===== src/rtl/mem_ctrl_sequencer.sv =====
// mem_ctrl_sequencer
//   Hardwired control-step sequencer for the memory-format instructions
//   (ld, ldi, st). On i_start it fetches the instruction, decodes the IR
//   opcode in T3 and issues the per-step DataPath control strobes. Memory
//   steps hold Read/Write for MEM_WAIT extra cycles.
//
//   Optional feature macro: MEM_CTRL_SEQ_STORE_EN
//     defined     -> st path (T6 Gra/Rout/MDRin, T7 Write) is built
//     not defined -> OP_ST decodes as illegal, o_Write/o_Rout tied 0
//
// Ports
//   i_clock            system clock, rising edge
//   i_clear            asynchronous active-high reset
//   i_start            begin one instruction (sampled only in IDLE)
//   i_ir_op[4:0]       IR[31:27], valid from the cycle after IRin
//   o_busy             high from T0 through the last step
//   o_done             one-cycle pulse after the last step
//   o_illegal          one-cycle pulse in T3 for an unsupported opcode
//   o_alu_op[4:0]      ALU_ADD in T4, otherwise 0
//   o_PCout .. o_BAout DataPath control strobes
module mem_ctrl_sequencer #(
  parameter int unsigned MEM_WAIT = 0,
  parameter logic [4:0]  OP_LD    = 5'b00000,
  parameter logic [4:0]  OP_LDI   = 5'b00001,
  parameter logic [4:0]  OP_ST    = 5'b00010,
  parameter logic [4:0]  ALU_ADD  = 5'b00011
) (
  input  logic       i_clock,
  input  logic       i_clear,
  input  logic       i_start,
  input  logic [4:0] i_ir_op,
  output logic       o_busy,
  output logic       o_done,
  output logic       o_illegal,
  output logic [4:0] o_alu_op,
  output logic       o_PCout,
  output logic       o_PCin,
  output logic       o_IncPC,
  output logic       o_MARin,
  output logic       o_MDRin,
  output logic       o_MDRout,
  output logic       o_IRin,
  output logic       o_Yin,
  output logic       o_Zin,
  output logic       o_Zlowout,
  output logic       o_Cout,
  output logic       o_Read,
  output logic       o_Write,
  output logic       o_Gra,
  output logic       o_Grb,
  output logic       o_Rin,
  output logic       o_Rout,
  output logic       o_BAout
);

  localparam int unsigned CNT_W = (MEM_WAIT == 0) ? 1 : $clog2(MEM_WAIT + 1);
  localparam logic [CNT_W-1:0] CNT_LAST = CNT_W'(MEM_WAIT);

`ifdef MEM_CTRL_SEQ_STORE_EN
  localparam bit ST_EN = 1'b1;
`else
  localparam bit ST_EN = 1'b0;
`endif

  // Registered control-word bit positions. Grb/BAout/Yin/illegal are all
  // derived from the T3 flag because they depend on the opcode seen in T3.
  localparam int unsigned C_PCOUT  = 0;
  localparam int unsigned C_PCIN   = 1;
  localparam int unsigned C_INCPC  = 2;
  localparam int unsigned C_MARIN  = 3;
  localparam int unsigned C_MDRIN  = 4;
  localparam int unsigned C_MDROUT = 5;
  localparam int unsigned C_IRIN   = 6;
  localparam int unsigned C_ZIN    = 7;
  localparam int unsigned C_ZLOW   = 8;
  localparam int unsigned C_COUT   = 9;
  localparam int unsigned C_READ   = 10;
  localparam int unsigned C_GRA    = 11;
  localparam int unsigned C_RIN    = 12;
  localparam int unsigned C_T3     = 13;
  localparam int unsigned C_BUSY   = 14;
  localparam int unsigned C_DONE   = 15;
  localparam int unsigned CTRL_W   = 16;

  typedef enum logic [3:0] {
    S_IDLE = 4'd0,
    S_T0   = 4'd1,
    S_T1   = 4'd2,
    S_T2   = 4'd3,
    S_T3   = 4'd4,
    S_T4   = 4'd5,
    S_T5   = 4'd6,
    S_T6   = 4'd7,
    S_T7   = 4'd8,
    S_DONE = 4'd9
  } state_e;

  typedef enum logic [1:0] {
    K_LD  = 2'd0,
    K_LDI = 2'd1,
    K_ST  = 2'd2
  } op_e;

  state_e             r_state;
  state_e             w_state_nxt;
  logic [CNT_W-1:0]   r_cnt;
  logic [CNT_W-1:0]   w_cnt_nxt;
  op_e                r_op;
  op_e                w_op_nxt;
  logic [CTRL_W-1:0]  r_ctrl;
  logic [CTRL_W-1:0]  w_ctrl_nxt;
  logic [4:0]         r_alu_op;
  logic [4:0]         w_alu_op_nxt;
  logic               w_last_nxt;
`ifdef MEM_CTRL_SEQ_STORE_EN
  logic               r_write;
  logic               r_rout;
  logic               w_write_nxt;
  logic               w_rout_nxt;
`endif

  // Opcode decode of the live IR field, only meaningful during T3.
  logic w_is_ld;
  logic w_is_ldi;
  logic w_is_st;
  logic w_legal;

  assign w_is_ld  = (i_ir_op == OP_LD);
  assign w_is_ldi = (i_ir_op == OP_LDI);
  assign w_is_st  = (i_ir_op == OP_ST);
  assign w_legal  = w_is_ld | w_is_ldi | (w_is_st & ST_EN);

  // Next state / counter, then control word decoded from the next state so
  // every strobe comes straight out of a flop.
  always_comb begin
    w_state_nxt  = r_state;
    w_cnt_nxt    = '0;
    w_op_nxt     = r_op;
    w_ctrl_nxt   = '0;
    w_alu_op_nxt = '0;
    w_last_nxt   = 1'b0;
`ifdef MEM_CTRL_SEQ_STORE_EN
    w_write_nxt  = 1'b0;
    w_rout_nxt   = 1'b0;
`endif

    case (r_state)
      S_IDLE: if (i_start) w_state_nxt = S_T0;
      S_T0:   w_state_nxt = S_T1;
      S_T1: begin
        if (r_cnt == CNT_LAST) w_state_nxt = S_T2;
        else                   w_cnt_nxt   = r_cnt + CNT_W'(1);
      end
      S_T2:   w_state_nxt = S_T3;
      S_T3: begin
        if (w_legal) begin
          w_state_nxt = S_T4;
          if (w_is_ldi)     w_op_nxt = K_LDI;
`ifdef MEM_CTRL_SEQ_STORE_EN
          else if (w_is_st) w_op_nxt = K_ST;
`endif
          else              w_op_nxt = K_LD;
        end else begin
          w_state_nxt = S_IDLE;
        end
      end
      S_T4:   w_state_nxt = S_T5;
      S_T5:   w_state_nxt = (r_op == K_LDI) ? S_DONE : S_T6;
      S_T6: begin
`ifdef MEM_CTRL_SEQ_STORE_EN
        if (r_op == K_ST)             w_state_nxt = S_T7;
        else if (r_cnt == CNT_LAST)   w_state_nxt = S_T7;
        else                          w_cnt_nxt   = r_cnt + CNT_W'(1);
`else
        if (r_cnt == CNT_LAST) w_state_nxt = S_T7;
        else                   w_cnt_nxt   = r_cnt + CNT_W'(1);
`endif
      end
      S_T7: begin
`ifdef MEM_CTRL_SEQ_STORE_EN
        if (r_op == K_ST) begin
          if (r_cnt == CNT_LAST) w_state_nxt = S_DONE;
          else                   w_cnt_nxt   = r_cnt + CNT_W'(1);
        end else begin
          w_state_nxt = S_DONE;
        end
`else
        w_state_nxt = S_DONE;
`endif
      end
      S_DONE:  w_state_nxt = S_IDLE;
      default: w_state_nxt = S_IDLE;
    endcase

    w_last_nxt = (w_cnt_nxt == CNT_LAST);

    case (w_state_nxt)
      S_T0: begin
        w_ctrl_nxt[C_BUSY]  = 1'b1;
        w_ctrl_nxt[C_PCOUT] = 1'b1;
        w_ctrl_nxt[C_MARIN] = 1'b1;
        w_ctrl_nxt[C_INCPC] = 1'b1;
        w_ctrl_nxt[C_ZIN]   = 1'b1;
      end
      S_T1: begin
        w_ctrl_nxt[C_BUSY]  = 1'b1;
        w_ctrl_nxt[C_READ]  = 1'b1;
        w_ctrl_nxt[C_ZLOW]  = w_last_nxt;
        w_ctrl_nxt[C_PCIN]  = w_last_nxt;
        w_ctrl_nxt[C_MDRIN] = w_last_nxt;
      end
      S_T2: begin
        w_ctrl_nxt[C_BUSY]   = 1'b1;
        w_ctrl_nxt[C_MDROUT] = 1'b1;
        w_ctrl_nxt[C_IRIN]   = 1'b1;
      end
      S_T3: begin
        w_ctrl_nxt[C_BUSY] = 1'b1;
        w_ctrl_nxt[C_T3]   = 1'b1;
      end
      S_T4: begin
        w_ctrl_nxt[C_BUSY] = 1'b1;
        w_ctrl_nxt[C_COUT] = 1'b1;
        w_ctrl_nxt[C_ZIN]  = 1'b1;
        w_alu_op_nxt       = ALU_ADD;
      end
      S_T5: begin
        w_ctrl_nxt[C_BUSY] = 1'b1;
        w_ctrl_nxt[C_ZLOW] = 1'b1;
        if (w_op_nxt == K_LDI) begin
          w_ctrl_nxt[C_GRA] = 1'b1;
          w_ctrl_nxt[C_RIN] = 1'b1;
        end else begin
          w_ctrl_nxt[C_MARIN] = 1'b1;
        end
      end
      S_T6: begin
        w_ctrl_nxt[C_BUSY] = 1'b1;
`ifdef MEM_CTRL_SEQ_STORE_EN
        if (w_op_nxt == K_ST) begin
          // Read stays low so MDR captures the register value off the bus.
          w_ctrl_nxt[C_GRA]   = 1'b1;
          w_ctrl_nxt[C_MDRIN] = 1'b1;
          w_rout_nxt          = 1'b1;
        end else begin
          w_ctrl_nxt[C_READ]  = 1'b1;
          w_ctrl_nxt[C_MDRIN] = w_last_nxt;
        end
`else
        w_ctrl_nxt[C_READ]  = 1'b1;
        w_ctrl_nxt[C_MDRIN] = w_last_nxt;
`endif
      end
      S_T7: begin
        w_ctrl_nxt[C_BUSY] = 1'b1;
`ifdef MEM_CTRL_SEQ_STORE_EN
        if (w_op_nxt == K_ST) begin
          w_write_nxt = 1'b1;
        end else begin
          w_ctrl_nxt[C_MDROUT] = 1'b1;
          w_ctrl_nxt[C_GRA]    = 1'b1;
          w_ctrl_nxt[C_RIN]    = 1'b1;
        end
`else
        w_ctrl_nxt[C_MDROUT] = 1'b1;
        w_ctrl_nxt[C_GRA]    = 1'b1;
        w_ctrl_nxt[C_RIN]    = 1'b1;
`endif
      end
      S_DONE:  w_ctrl_nxt[C_DONE] = 1'b1;
      default: w_ctrl_nxt = '0;
    endcase
  end

  // State, wait counter, latched opcode class and registered control word.
  always_ff @(posedge i_clock or posedge i_clear) begin
    if (i_clear) begin
      r_state  <= S_IDLE;
      r_cnt    <= '0;
      r_op     <= K_LD;
      r_ctrl   <= '0;
      r_alu_op <= '0;
`ifdef MEM_CTRL_SEQ_STORE_EN
      r_write  <= 1'b0;
      r_rout   <= 1'b0;
`endif
    end else begin
      r_state  <= w_state_nxt;
      r_cnt    <= w_cnt_nxt;
      r_op     <= w_op_nxt;
      r_ctrl   <= w_ctrl_nxt;
      r_alu_op <= w_alu_op_nxt;
`ifdef MEM_CTRL_SEQ_STORE_EN
      r_write  <= w_write_nxt;
      r_rout   <= w_rout_nxt;
`endif
    end
  end

  assign o_PCout   = r_ctrl[C_PCOUT];
  assign o_PCin    = r_ctrl[C_PCIN];
  assign o_IncPC   = r_ctrl[C_INCPC];
  assign o_MARin   = r_ctrl[C_MARIN];
  assign o_MDRin   = r_ctrl[C_MDRIN];
  assign o_MDRout  = r_ctrl[C_MDROUT];
  assign o_IRin    = r_ctrl[C_IRIN];
  assign o_Zin     = r_ctrl[C_ZIN];
  assign o_Zlowout = r_ctrl[C_ZLOW];
  assign o_Cout    = r_ctrl[C_COUT];
  assign o_Read    = r_ctrl[C_READ];
  assign o_Gra     = r_ctrl[C_GRA];
  assign o_Rin     = r_ctrl[C_RIN];
  assign o_busy    = r_ctrl[C_BUSY];
  assign o_done    = r_ctrl[C_DONE];
  assign o_alu_op  = r_alu_op;

  // T3 strobes are suppressed for an unsupported opcode; IR is stable
  // throughout T3, so gating with the live decode does not glitch.
  assign o_Grb     = r_ctrl[C_T3] & w_legal;
  assign o_BAout   = r_ctrl[C_T3] & w_legal;
  assign o_Yin     = r_ctrl[C_T3] & w_legal;
  assign o_illegal = r_ctrl[C_T3] & ~w_legal;

`ifdef MEM_CTRL_SEQ_STORE_EN
  assign o_Write = r_write;
  assign o_Rout  = r_rout;
`else
  assign o_Write = 1'b0;
  assign o_Rout  = 1'b0;
`endif

endmodule


===== config.mk =====
export PLATFORM = asap7
export DESIGN_NAME = mem_ctrl_sequencer
export DESIGN_NICKNAME = d
export VERILOG_FILES = /design/src/rtl/mem_ctrl_sequencer.sv
export SDC_FILE = /design/constraint.sdc
export NUM_CORES = 1
export LEC_CHECK = 0
export BUFFER_PORTS_ARGS = -buffer_cell BUFx4_ASAP7_75t_R
export CORE_MARGIN = 0.5
export CORE_UTILIZATION = 50
export CORNER = BC
export DETAILED_ROUTE_END_ITERATION = 16
export PLACE_DENSITY = 0.86
export SLEW_MARGIN = 20
export SYNTH_ARGS = -nofsm -noshare
export SYNTH_HDL_FRONTEND = slang
export SYNTH_SLANG_ARGS = --single-unit

===== constraint.sdc =====
# times in ps, capacitances in fF
create_clock -name i_clock -period 170 [get_ports i_clock]
set_input_delay 17 -clock i_clock [delete_from_list [all_inputs] [get_ports i_clock]]
set_output_delay 17 -clock i_clock [all_outputs]
set_load 1 [all_outputs]

## After elaboration in Yosys (flattened, before gate mapping)

Cells that the tools add are included.

| word-level totals | value |
|---|---|
| register bits | 28 |
| bits in latches | 0 |
| RAM bits | 0 |
| memory bits (read-only) | 0 |
| output and inout port bits | 26 |
| logic and storage cells | 66 |
| memories | 0 |

| operators by class | value |
|---|---|
| $add $sub $neg | 1 |
| multipliers | 0 |
| div/mod/pow operators | 0 |
| $lt $le $gt $ge | 0 |
| equal/unequal tests | 20 |
| shifts and indexed selects | 0 |
| mux-type cells | 28 |
| bitwise gates (word level) | 5 |
| reductions and logical operators | 7 |

Operator list:

| operator | count |
|---|---|
| $pmux 4 s9 | 1 |
| $eq 4x3->1 const B | 8 |
| $eq 4x2->1 const B | 4 |
| $mux 4 | 4 |
| $mux 1 | 15 |
| $eq 4x4->1 const B | 3 |
| $eq 4x1->1 const B | 2 |
| $mux 2 | 4 |
| $reduce_or 2->1 | 4 |
| $reduce_or 8->1 | 1 |
| $eq 5x1->1 const B | 1 |
| $logic_not 5->1 | 1 |
| $eq 2x1->1 const B | 2 |
| $logic_not 4->1 | 1 |
| $pmux 1 s2 | 2 |
| $pmux 2 s2 | 1 |
| $mux 3 | 1 |
| $and 1x1->1 | 2 |
| $not 1->1 | 2 |
| $add 1x1->1 const B | 1 |
| $or 1x1->1 | 1 |

## Depth between registers and ports, before layout

Gate-level depths: netlist of the first run.

| logic depth | value |
|---|---|
| depth after elaboration | 7 |
| mapped depth | 5 |
| mapped depth without buffers | 4 |

## Worst setup path before layout of the first run

OpenSTA, ideal clock, no wires.

| timing path | value |
|---|---|
| kind | register to register |
| start | reg r_state[1] |
| end | reg r_ctrl[14] |
| data arrival time | 141.2 ps |
| data required time | 155.4 ps |
| setup slack | 14.2 ps |
| stages on the path, launching flop included | 5 |
| path buffers | 0 |
| path through | DFFASRHQNx1 -> AND2x4 -> AND5x2 -> OR2x6 -> AO21x2 |

| on the way | value |
|---|---|
| word-level cells in the longest chain between the ends | 5 |
| elaborated cells between the ends (all ways) | 23 |

RTL lines:

| what | line | RTL |
|---|---|---|
| start, declared | 104 | `state_e r_state;` |
| start signal, assigned | 288 | `r_state <= w_state_nxt;` |
| $eq 4x4->1 (tied with other cells) | 147 | `case (r_state)` |
| $pmux 4 s9 * | 147 |  |
| $eq 4x3->1 (tied with other cells) | 197 | `case (w_state_nxt)` |
| $reduce_or 8->1 (no source line) * | n/a |  |
| $mux 1 * | 197 |  |
| net w_ctrl_nxt[14] | 111 | `logic [CTRL_W-1:0] w_ctrl_nxt;` |
| end signal, assigned | 291 | `r_ctrl <= w_ctrl_nxt;` |
| end, declared | 110 | `logic [CTRL_W-1:0] r_ctrl;` |

Mark *: on every way through the listed nets, which the timed path passes. The rest lies on a longest branch.

## Worst setup path after layout of the first run

| timing path | value |
|---|---|
| start | reg r_state[0] |
| end | reg r_ctrl[14] |

Same word-level chain as after synthesis.

==> results of run 1 <==
## worst min path at each step
| stage | depth (start not counted) | to | from |
|---|---|---|---|
| global route | 2 | r_ctrl[2] | i_start |
| detailed placement | 2 | r_ctrl[2] | i_start |
| global placement | 2 | r_ctrl[2] | i_start |
| floorplan | 1 | r_ctrl[10] | i_clear |
| finish | 2 | r_ctrl[2] | i_start |
| CTS | 2 | r_ctrl[2] | i_start |
## power groups by stage
| stage | logic (mW) | registers (mW) | clock network, mW |
|---|---|---|---|
| 2_1_floorplan | 0.266 | 0.272 | 0 |
| 3_3_place_gp | 0.357 | 0.276 | 0 |
| 3_5_place_dp | 0.359 | 0.278 | 0 |
| 4_1_cts | 0.361 | 0.273 | 0.0826 |
| 5_1_grt | 0.375 | 0.277 | 0.0880 |
| 6_report | 0.360 | 0.273 | 0.0819 |
## sequential cells by signal, summed over array words and instances, names as in the netlist
register and count:
r_op 2, r_state 4, r_ctrl 13
## cell usage in the layout, fill, tap and decap left out
cell type / Yosys / final
AND2x2: 6 / 6
AND2x4: 1 / 1
AND3x1: 6 / 6
AND3x2: 1 / 1
AND4x1: 2 / 2
AND5x2: 1 / 1
AO21x1: 8 / 8
AO21x2: 1 / 1
AO221x1: 1 / 1
AO32x1: 2 / 2
AOI21x1: 1 / 1
BUFx2: 14 / 4
BUFx3: 2 / 3
BUFx4: 0 / 28
DFFASRHQNx1: 19 / 19
INVx1: 18 / 18
INVx2: 1 / 1
INVx3: 1 / 1
NAND2x1: 2 / 2
NOR2x1: 4 / 4
OA211x2: 2 / 2
OA21x2: 2 / 2
OAI21x1: 1 / 1
OR2x2: 1 / 1
OR2x6: 1 / 1
OR3x1: 1 / 1
OR4x1: 1 / 1
TIEHIx1: 1 / 19
TIELOx1: 1 / 5
## metrics by stage
stage	cells	power (mW)	util	hold slack, ps
finish	181	0.7147	0.6815	2.618
global route	181	0.7399	0.6815	0.6592
CTS	181	0.7165	0.6815	2.259
detailed placement	177	0.6374	0.6706	40.87
global placement	177	0.6332	0.6706	41.32
floorplan	124	0.5381	-	28.46
## kinds of logic (layout without fill, tap and decap cells)
family / Yosys count / count (layout) / share of synthesized area
other: 2 / 24 / 0.006237
and+or+nand+nor: 27 / 27 / 0.1975
buffers and inverters: 36 / 55 / 0.1507
DFF: 19 / 19 / 0.5135
AOI/OAI and AO/OA: 18 / 18 / 0.1320
## routing by layer
| layer | wire (um) | track usage | share of wire | vias to the layer above |
|---|---|---|---|---|
| M5 | 8 | 0.03082 | 0.038 | 0 |
| M3 | 109 | 0.1440 | 0.52 | 66 |
| M4 | 22 | 0.03306 | 0.10 | 16 |
| M2 | 72 | 0.1414 | 0.34 | 493 |
| M6 | 0 | 0 | 0 | 0 |
| M1 | - | - | - | 368 |
| M7 | 0 | 0 | 0 | - |
## area by class of cell
| class | count | area [sq um] | share of cell area |
|---|---|---|---|
| clock buffer | 4 | 0.2916 | 0.01592 |
| inverter | 20 | 0.9185 | 0.05016 |
| multi-input combinational | 45 | 4.622 | 0.2524 |
| sequential | 19 | 7.203 | 0.3933 |
| tap | 38 | 1.108 | 0.06051 |
| tie | 24 | 1.050 | 0.05732 |
| timing repair buffer | 31 | 3.120 | 0.1704 |
## worst max-delay path: stages (launching register included)
cell and delay, ps:
DFFASRHQNx1 61, AND2x4 19, AND5x2 36, OR2x6 21
AO21x2 11
==> results.sh, run 1 <==
export IMPL_ys_types=28
export IMPL_start_kind="flip-flop"
export IMPL_endpoint="r_ctrl[14]"
export IMPL_relSlewSlack=0.6503
export IMPL_ys_flop_type="DFFASRHQNx1"
export IMPL_vias_per_cell=5.210
export IMPL_routedWlPerCell_um=1.166
export IMPL_worstSetupEndpointType="flip-flop"
export IMPL_firstDrtPassIters=2
export IMPL_p_per_area_nw_per_um2=39030
export IMPL_wirelength_um=211
export IMPL_grt_max_degree=20
export IMPL_clk_latency_ps=33
export IMPL_synth_commonest_cells="DFFASRHQNx1 (19), INVx1 (18), BUFx2 (14)"
export IMPL_start_util=0.5220
export IMPL_cts_buffer_depth=2
export IMPL_synth_area_leaders="DFFASRHQNx1 (51%), BUFx2 (7.3%), INVx1 (5.6%), AO21x1 (5.0%), AND2x2 (3.7%)"
export IMPL_final_hold_viol_count=0
export IMPL_clkPwrFrac=0.115
export IMPL_tns_ps=0
export IMPL_p_leak_nw=8.924
export IMPL_placed_area_sq_um=18.02
export IMPL_synth_seq_cells=19
export IMPL_power_internal_uw=471.6
export IMPL_grt_use_total=0.07113
export IMPL_fin_nets=152
export IMPL_reg2reg_depth=4
export IMPL_yosysMostFrequentCell="DFFASRHQNx1"
export IMPL_drive_gt1_frac=0.3706
export IMPL_ys_seq_area_frac=0.5135
export IMPL_area_growth_synth_to_final_pct=30.56
export IMPL_ys_async_sr_fraction=1.000
export IMPL_synth_cells=102
export IMPL_hold_path_class="in -> reg"
export IMPL_cts_max_level=1
export IMPL_max_freq_mhz=6253
export IMPL_power_frac_seq=0.382
export IMPL_reg2reg_slack_ps=10
export IMPL_yosysTopAreaCell="DFFASRHQNx1"
export IMPL_arrival_ps=183
export IMPL_peakVddDrop_v=0.01788
export IMPL_hpwl_um=171.1
export IMPL_grt_overflow=0
export IMPL_cts_tree="done"
export IMPL_vias=943
export IMPL_cts_sinks=19
export IMPL_ctsResizeCount=0
export IMPL_netSwitchingPower_uw=243.1
export IMPL_die_area_sq_um=39.64
export IMPL_io_buffers=28
export IMPL_worstSetupStartpoint="r_state[0]"
export IMPL_gp_congestion=0.4920
export IMPL_worst_pin_slew_ps=111.9
export IMPL_grt_pass1_wl_um=375
export IMPL_setup_slack_ps=10.07
export IMPL_post_cts_setup_buffers=0
export IMPL_swShare=0.3401
export IMPL_drv_slew=0
export IMPL_drc=0
export IMPL_fin_crit_sh=0.9408
export IMPL_drv_cap=0
export IMPL_synth_top_cell_area_share=0.5135
export IMPL_fill_cells=149
export IMPL_status="finished, final reports clean"
export IMPL_core_sq_um=26.87
export IMPL_numCtsBuffers=3
export IMPL_path_clk_slew_ps=23
export IMPL_rsz0062_at_grt="no"
export IMPL_syn_area_sq_um=14.03
export IMPL_setup_violations=0
export IMPL_ant_nets=0
export IMPL_fin_worst_skew_ps=2.470
export IMPL_fp_dieH_um=6.296
export IMPL_critPathMaxFanout=7
export IMPL_n_antenna_cell=0
export IMPL_die_w_um=6.296
export IMPL_yosys_warnings=1
export IMPL_fin_area_sq_um=18.31
export IMPL_combinationalPowerShare=0.503
export IMPL_reg2reg_from="r_state[0]"
export IMPL_io_pins=34
export IMPL_r2r_end="r_ctrl[14]"
export IMPL_fin_crit_ps=159.9
export IMPL_required_ps=193
export IMPL_holdBufCountCts=0
export IMPL_avgSynthCellArea_sq_um=0.1375
export IMPL_root_buffer="BUFx2"
export IMPL_rows=19
export IMPL_grt_pass1_vias=896
export IMPL_pre_cts_slack_ps=12.18
export IMPL_drt_iter0_drc=25
export IMPL_worst_setup_path_type="reg -> reg"
(Power assumes the default switching activity.)
==> inputs of run 2 (changes only) <==
--- a/config.mk
+++ b/config.mk
@@ -10,7 +10,7 @@
 export CORE_UTILIZATION = 50
 export CORNER = BC
 export DETAILED_ROUTE_END_ITERATION = 16
-export PLACE_DENSITY = 0.86
+export PLACE_DENSITY = 0.79
 export SLEW_MARGIN = 20
 export SYNTH_ARGS = -nofsm -noshare
 export SYNTH_HDL_FRONTEND = slang
==> run 2 against run 1 <==
Register-to-register slack worse by 2 ps. Sequential share of layout area stayed put. Highest routed layer unchanged. Worst setup slack worse by 1.7 ps. Clock power is 0.7% lower. Routed wire length is 1.9% higher. Combinational power hardly changed. Die area stayed put. Clock skew is 0.16 ps lower.
==> results.sh, run 2 (synthesized netlist as in run 1, its figures left out) <==
export IMPL_required_ps=191
export IMPL_numCtsBuffers=3
export IMPL_routedWlPerCell_um=1.188
export IMPL_cts_tree="done"
export IMPL_ctsResizeCount=0
export IMPL_path_clk_slew_ps=23
export IMPL_fp_dieH_um=6.296
export IMPL_final_common_cell="BUFx4"
export IMPL_holdBufCountCts=0
export IMPL_grt_pass1_vias=932
export IMPL_grt_overflow=0
export IMPL_regMostFlops="r_ctrl"
export IMPL_fin_worst_skew_ps=2.310
export IMPL_n_antenna_cell=0
export IMPL_vias_per_cell=5.182
export IMPL_clk_latency_ps=33
export IMPL_final_hold_viol_count=0
export IMPL_cts_buffer_depth=2
export IMPL_drt_iter0_drc=3
export IMPL_fin_crit_ps=161.6
export IMPL_r2r_end="r_ctrl[14]"
export IMPL_max_freq_mhz=6188
export IMPL_grt_use_total=0.07392
export IMPL_arrival_ps=182
export IMPL_drt_m2_wl_um=69
export IMPL_rows=19
export IMPL_post_cts_setup_buffers=0
export IMPL_core_sq_um=26.87
export IMPL_final_cell_mix="BUFx4 (28), DFFASRHQNx1 (19), TIEHIx1 (19)"
export IMPL_p_leak_nw=8.924
export IMPL_holdWs_ps=3.655
export IMPL_fin_nets=152
export IMPL_setup_violations=0
export IMPL_drv_cap=0
export IMPL_reg2reg_depth=4
export IMPL_fin_crit_sh=0.9505
export IMPL_start_kind="flip-flop"
export IMPL_relSlewSlack=0.6491
export IMPL_die_w_um=6.296
export IMPL_cts_sinks=19
export IMPL_largest_reg_flops=13
export IMPL_worstSetupEndpointType="flip-flop"
export IMPL_worst_pin_slew_ps=112.3
export IMPL_firstDrtPassIters=2
export IMPL_io_pins=34
export IMPL_hpwl_um=174.4
export IMPL_gp_congestion=0.5033
export IMPL_status="finished, final reports clean"
export IMPL_grt_pass1_wl_um=387
export IMPL_drc=0
export IMPL_grt_max_degree=20
export IMPL_start_util=0.5220
export IMPL_reg2reg_from="r_state[0]"
export IMPL_area_growth_synth_to_final_pct=30.56
export IMPL_rsz0062_at_grt="no"
export IMPL_wl_m3_um=114
export IMPL_p_per_area_nw_per_um2=39010
export IMPL_drive_gt1_frac=0.3706
export IMPL_min_from="i_start"
export IMPL_cts_max_level=1
export IMPL_peakVddDrop_v=0.01842
export IMPL_placed_area_sq_um=18.02
export IMPL_tns_ps=0
export IMPL_wirelength_um=215
export IMPL_route_m4_wl_um=19
export IMPL_vias=938
export IMPL_worstSetupStartpoint="r_state[0]"
export IMPL_die_area_sq_um=39.64
export IMPL_reg_largest_list="r_ctrl (13), r_state (4), r_op (2)"
export IMPL_endpoint="r_ctrl[14]"
export IMPL_hold_path_class="in -> reg"
export IMPL_root_buffer="BUFx2"
export IMPL_reg2reg_slack_ps=8
export IMPL_ant_nets=0
export IMPL_critPathMaxFanout=7
export IMPL_io_buffers=28
export IMPL_worst_setup_path_type="reg -> reg"
export IMPL_drv_slew=0
export IMPL_fin_area_sq_um=18.31
[run 2: cell counts in the layout (fill, tap and decap cells not counted)]
No cell type changed its count.
[run 2: worst max-delay path, stage by stage, from the launching register on]
cell         delay, ps
DFFASRHQNx1         62
AND2x4              20
AND5x2              36
OR2x6               21
AO21x2              11
[run 2: per-stage QoR]
step           utilization  total power, mW  cells  worst slack (ps)
6_report            0.6815           0.7143    181             8.407
5_1_grt             0.6815           0.7414    181             5.404
4_1_cts             0.6815           0.7166    181             9.027
3_5_place_dp        0.6706           0.6389    177             13.17
3_3_place_gp        0.6706           0.6343    177             15.04
2_1_floorplan            -           0.5381    124             14.21
[run 2: where the power goes]
| group | internal, mW | switching (mW) | total, mW | leakage, nW |
|---|---|---|---|---|
| Clock | 0.0315 | 0.0498 | 0.0813 | 0.174 |
| Sequential | 0.227 | 0.0456 | 0.273 | 2.06 |
| Combinational | 0.213 | 0.147 | 0.360 | 6.69 |
| Total | 0.472 | 0.243 | 0.714 | 8.92 |
[run 2: final cells by class]
class | instances | area (sq um)
clock buffer | 4 | 0.2916
fill | 153 | 8.558
inverter | 20 | 0.9185
multi-input combinational | 45 | 4.622
sequential | 19 | 7.203
tap | 38 | 1.108
tie | 24 | 1.050
timing repair buffer | 31 | 3.120
[run 2: worst min-delay path by stage]
stage | end | depth (start not counted)
2_1_floorplan | r_ctrl[10] | 1
3_3_place_gp | r_ctrl[2] | 2
3_5_place_dp | r_ctrl[2] | 2
4_1_cts | r_ctrl[2] | 2
5_1_grt | r_ctrl[2] | 2
6_report | r_ctrl[2] | 2
[run 2: layer usage]
metal	up-vias	share of wire	track usage
M7	-	0	0
M6	0	0	0
M5	0	0.056	0.04251
M4	18	0.088	0.02376
M3	59	0.53	0.1534
M2	493	0.32	0.1429
M1	368	-	-
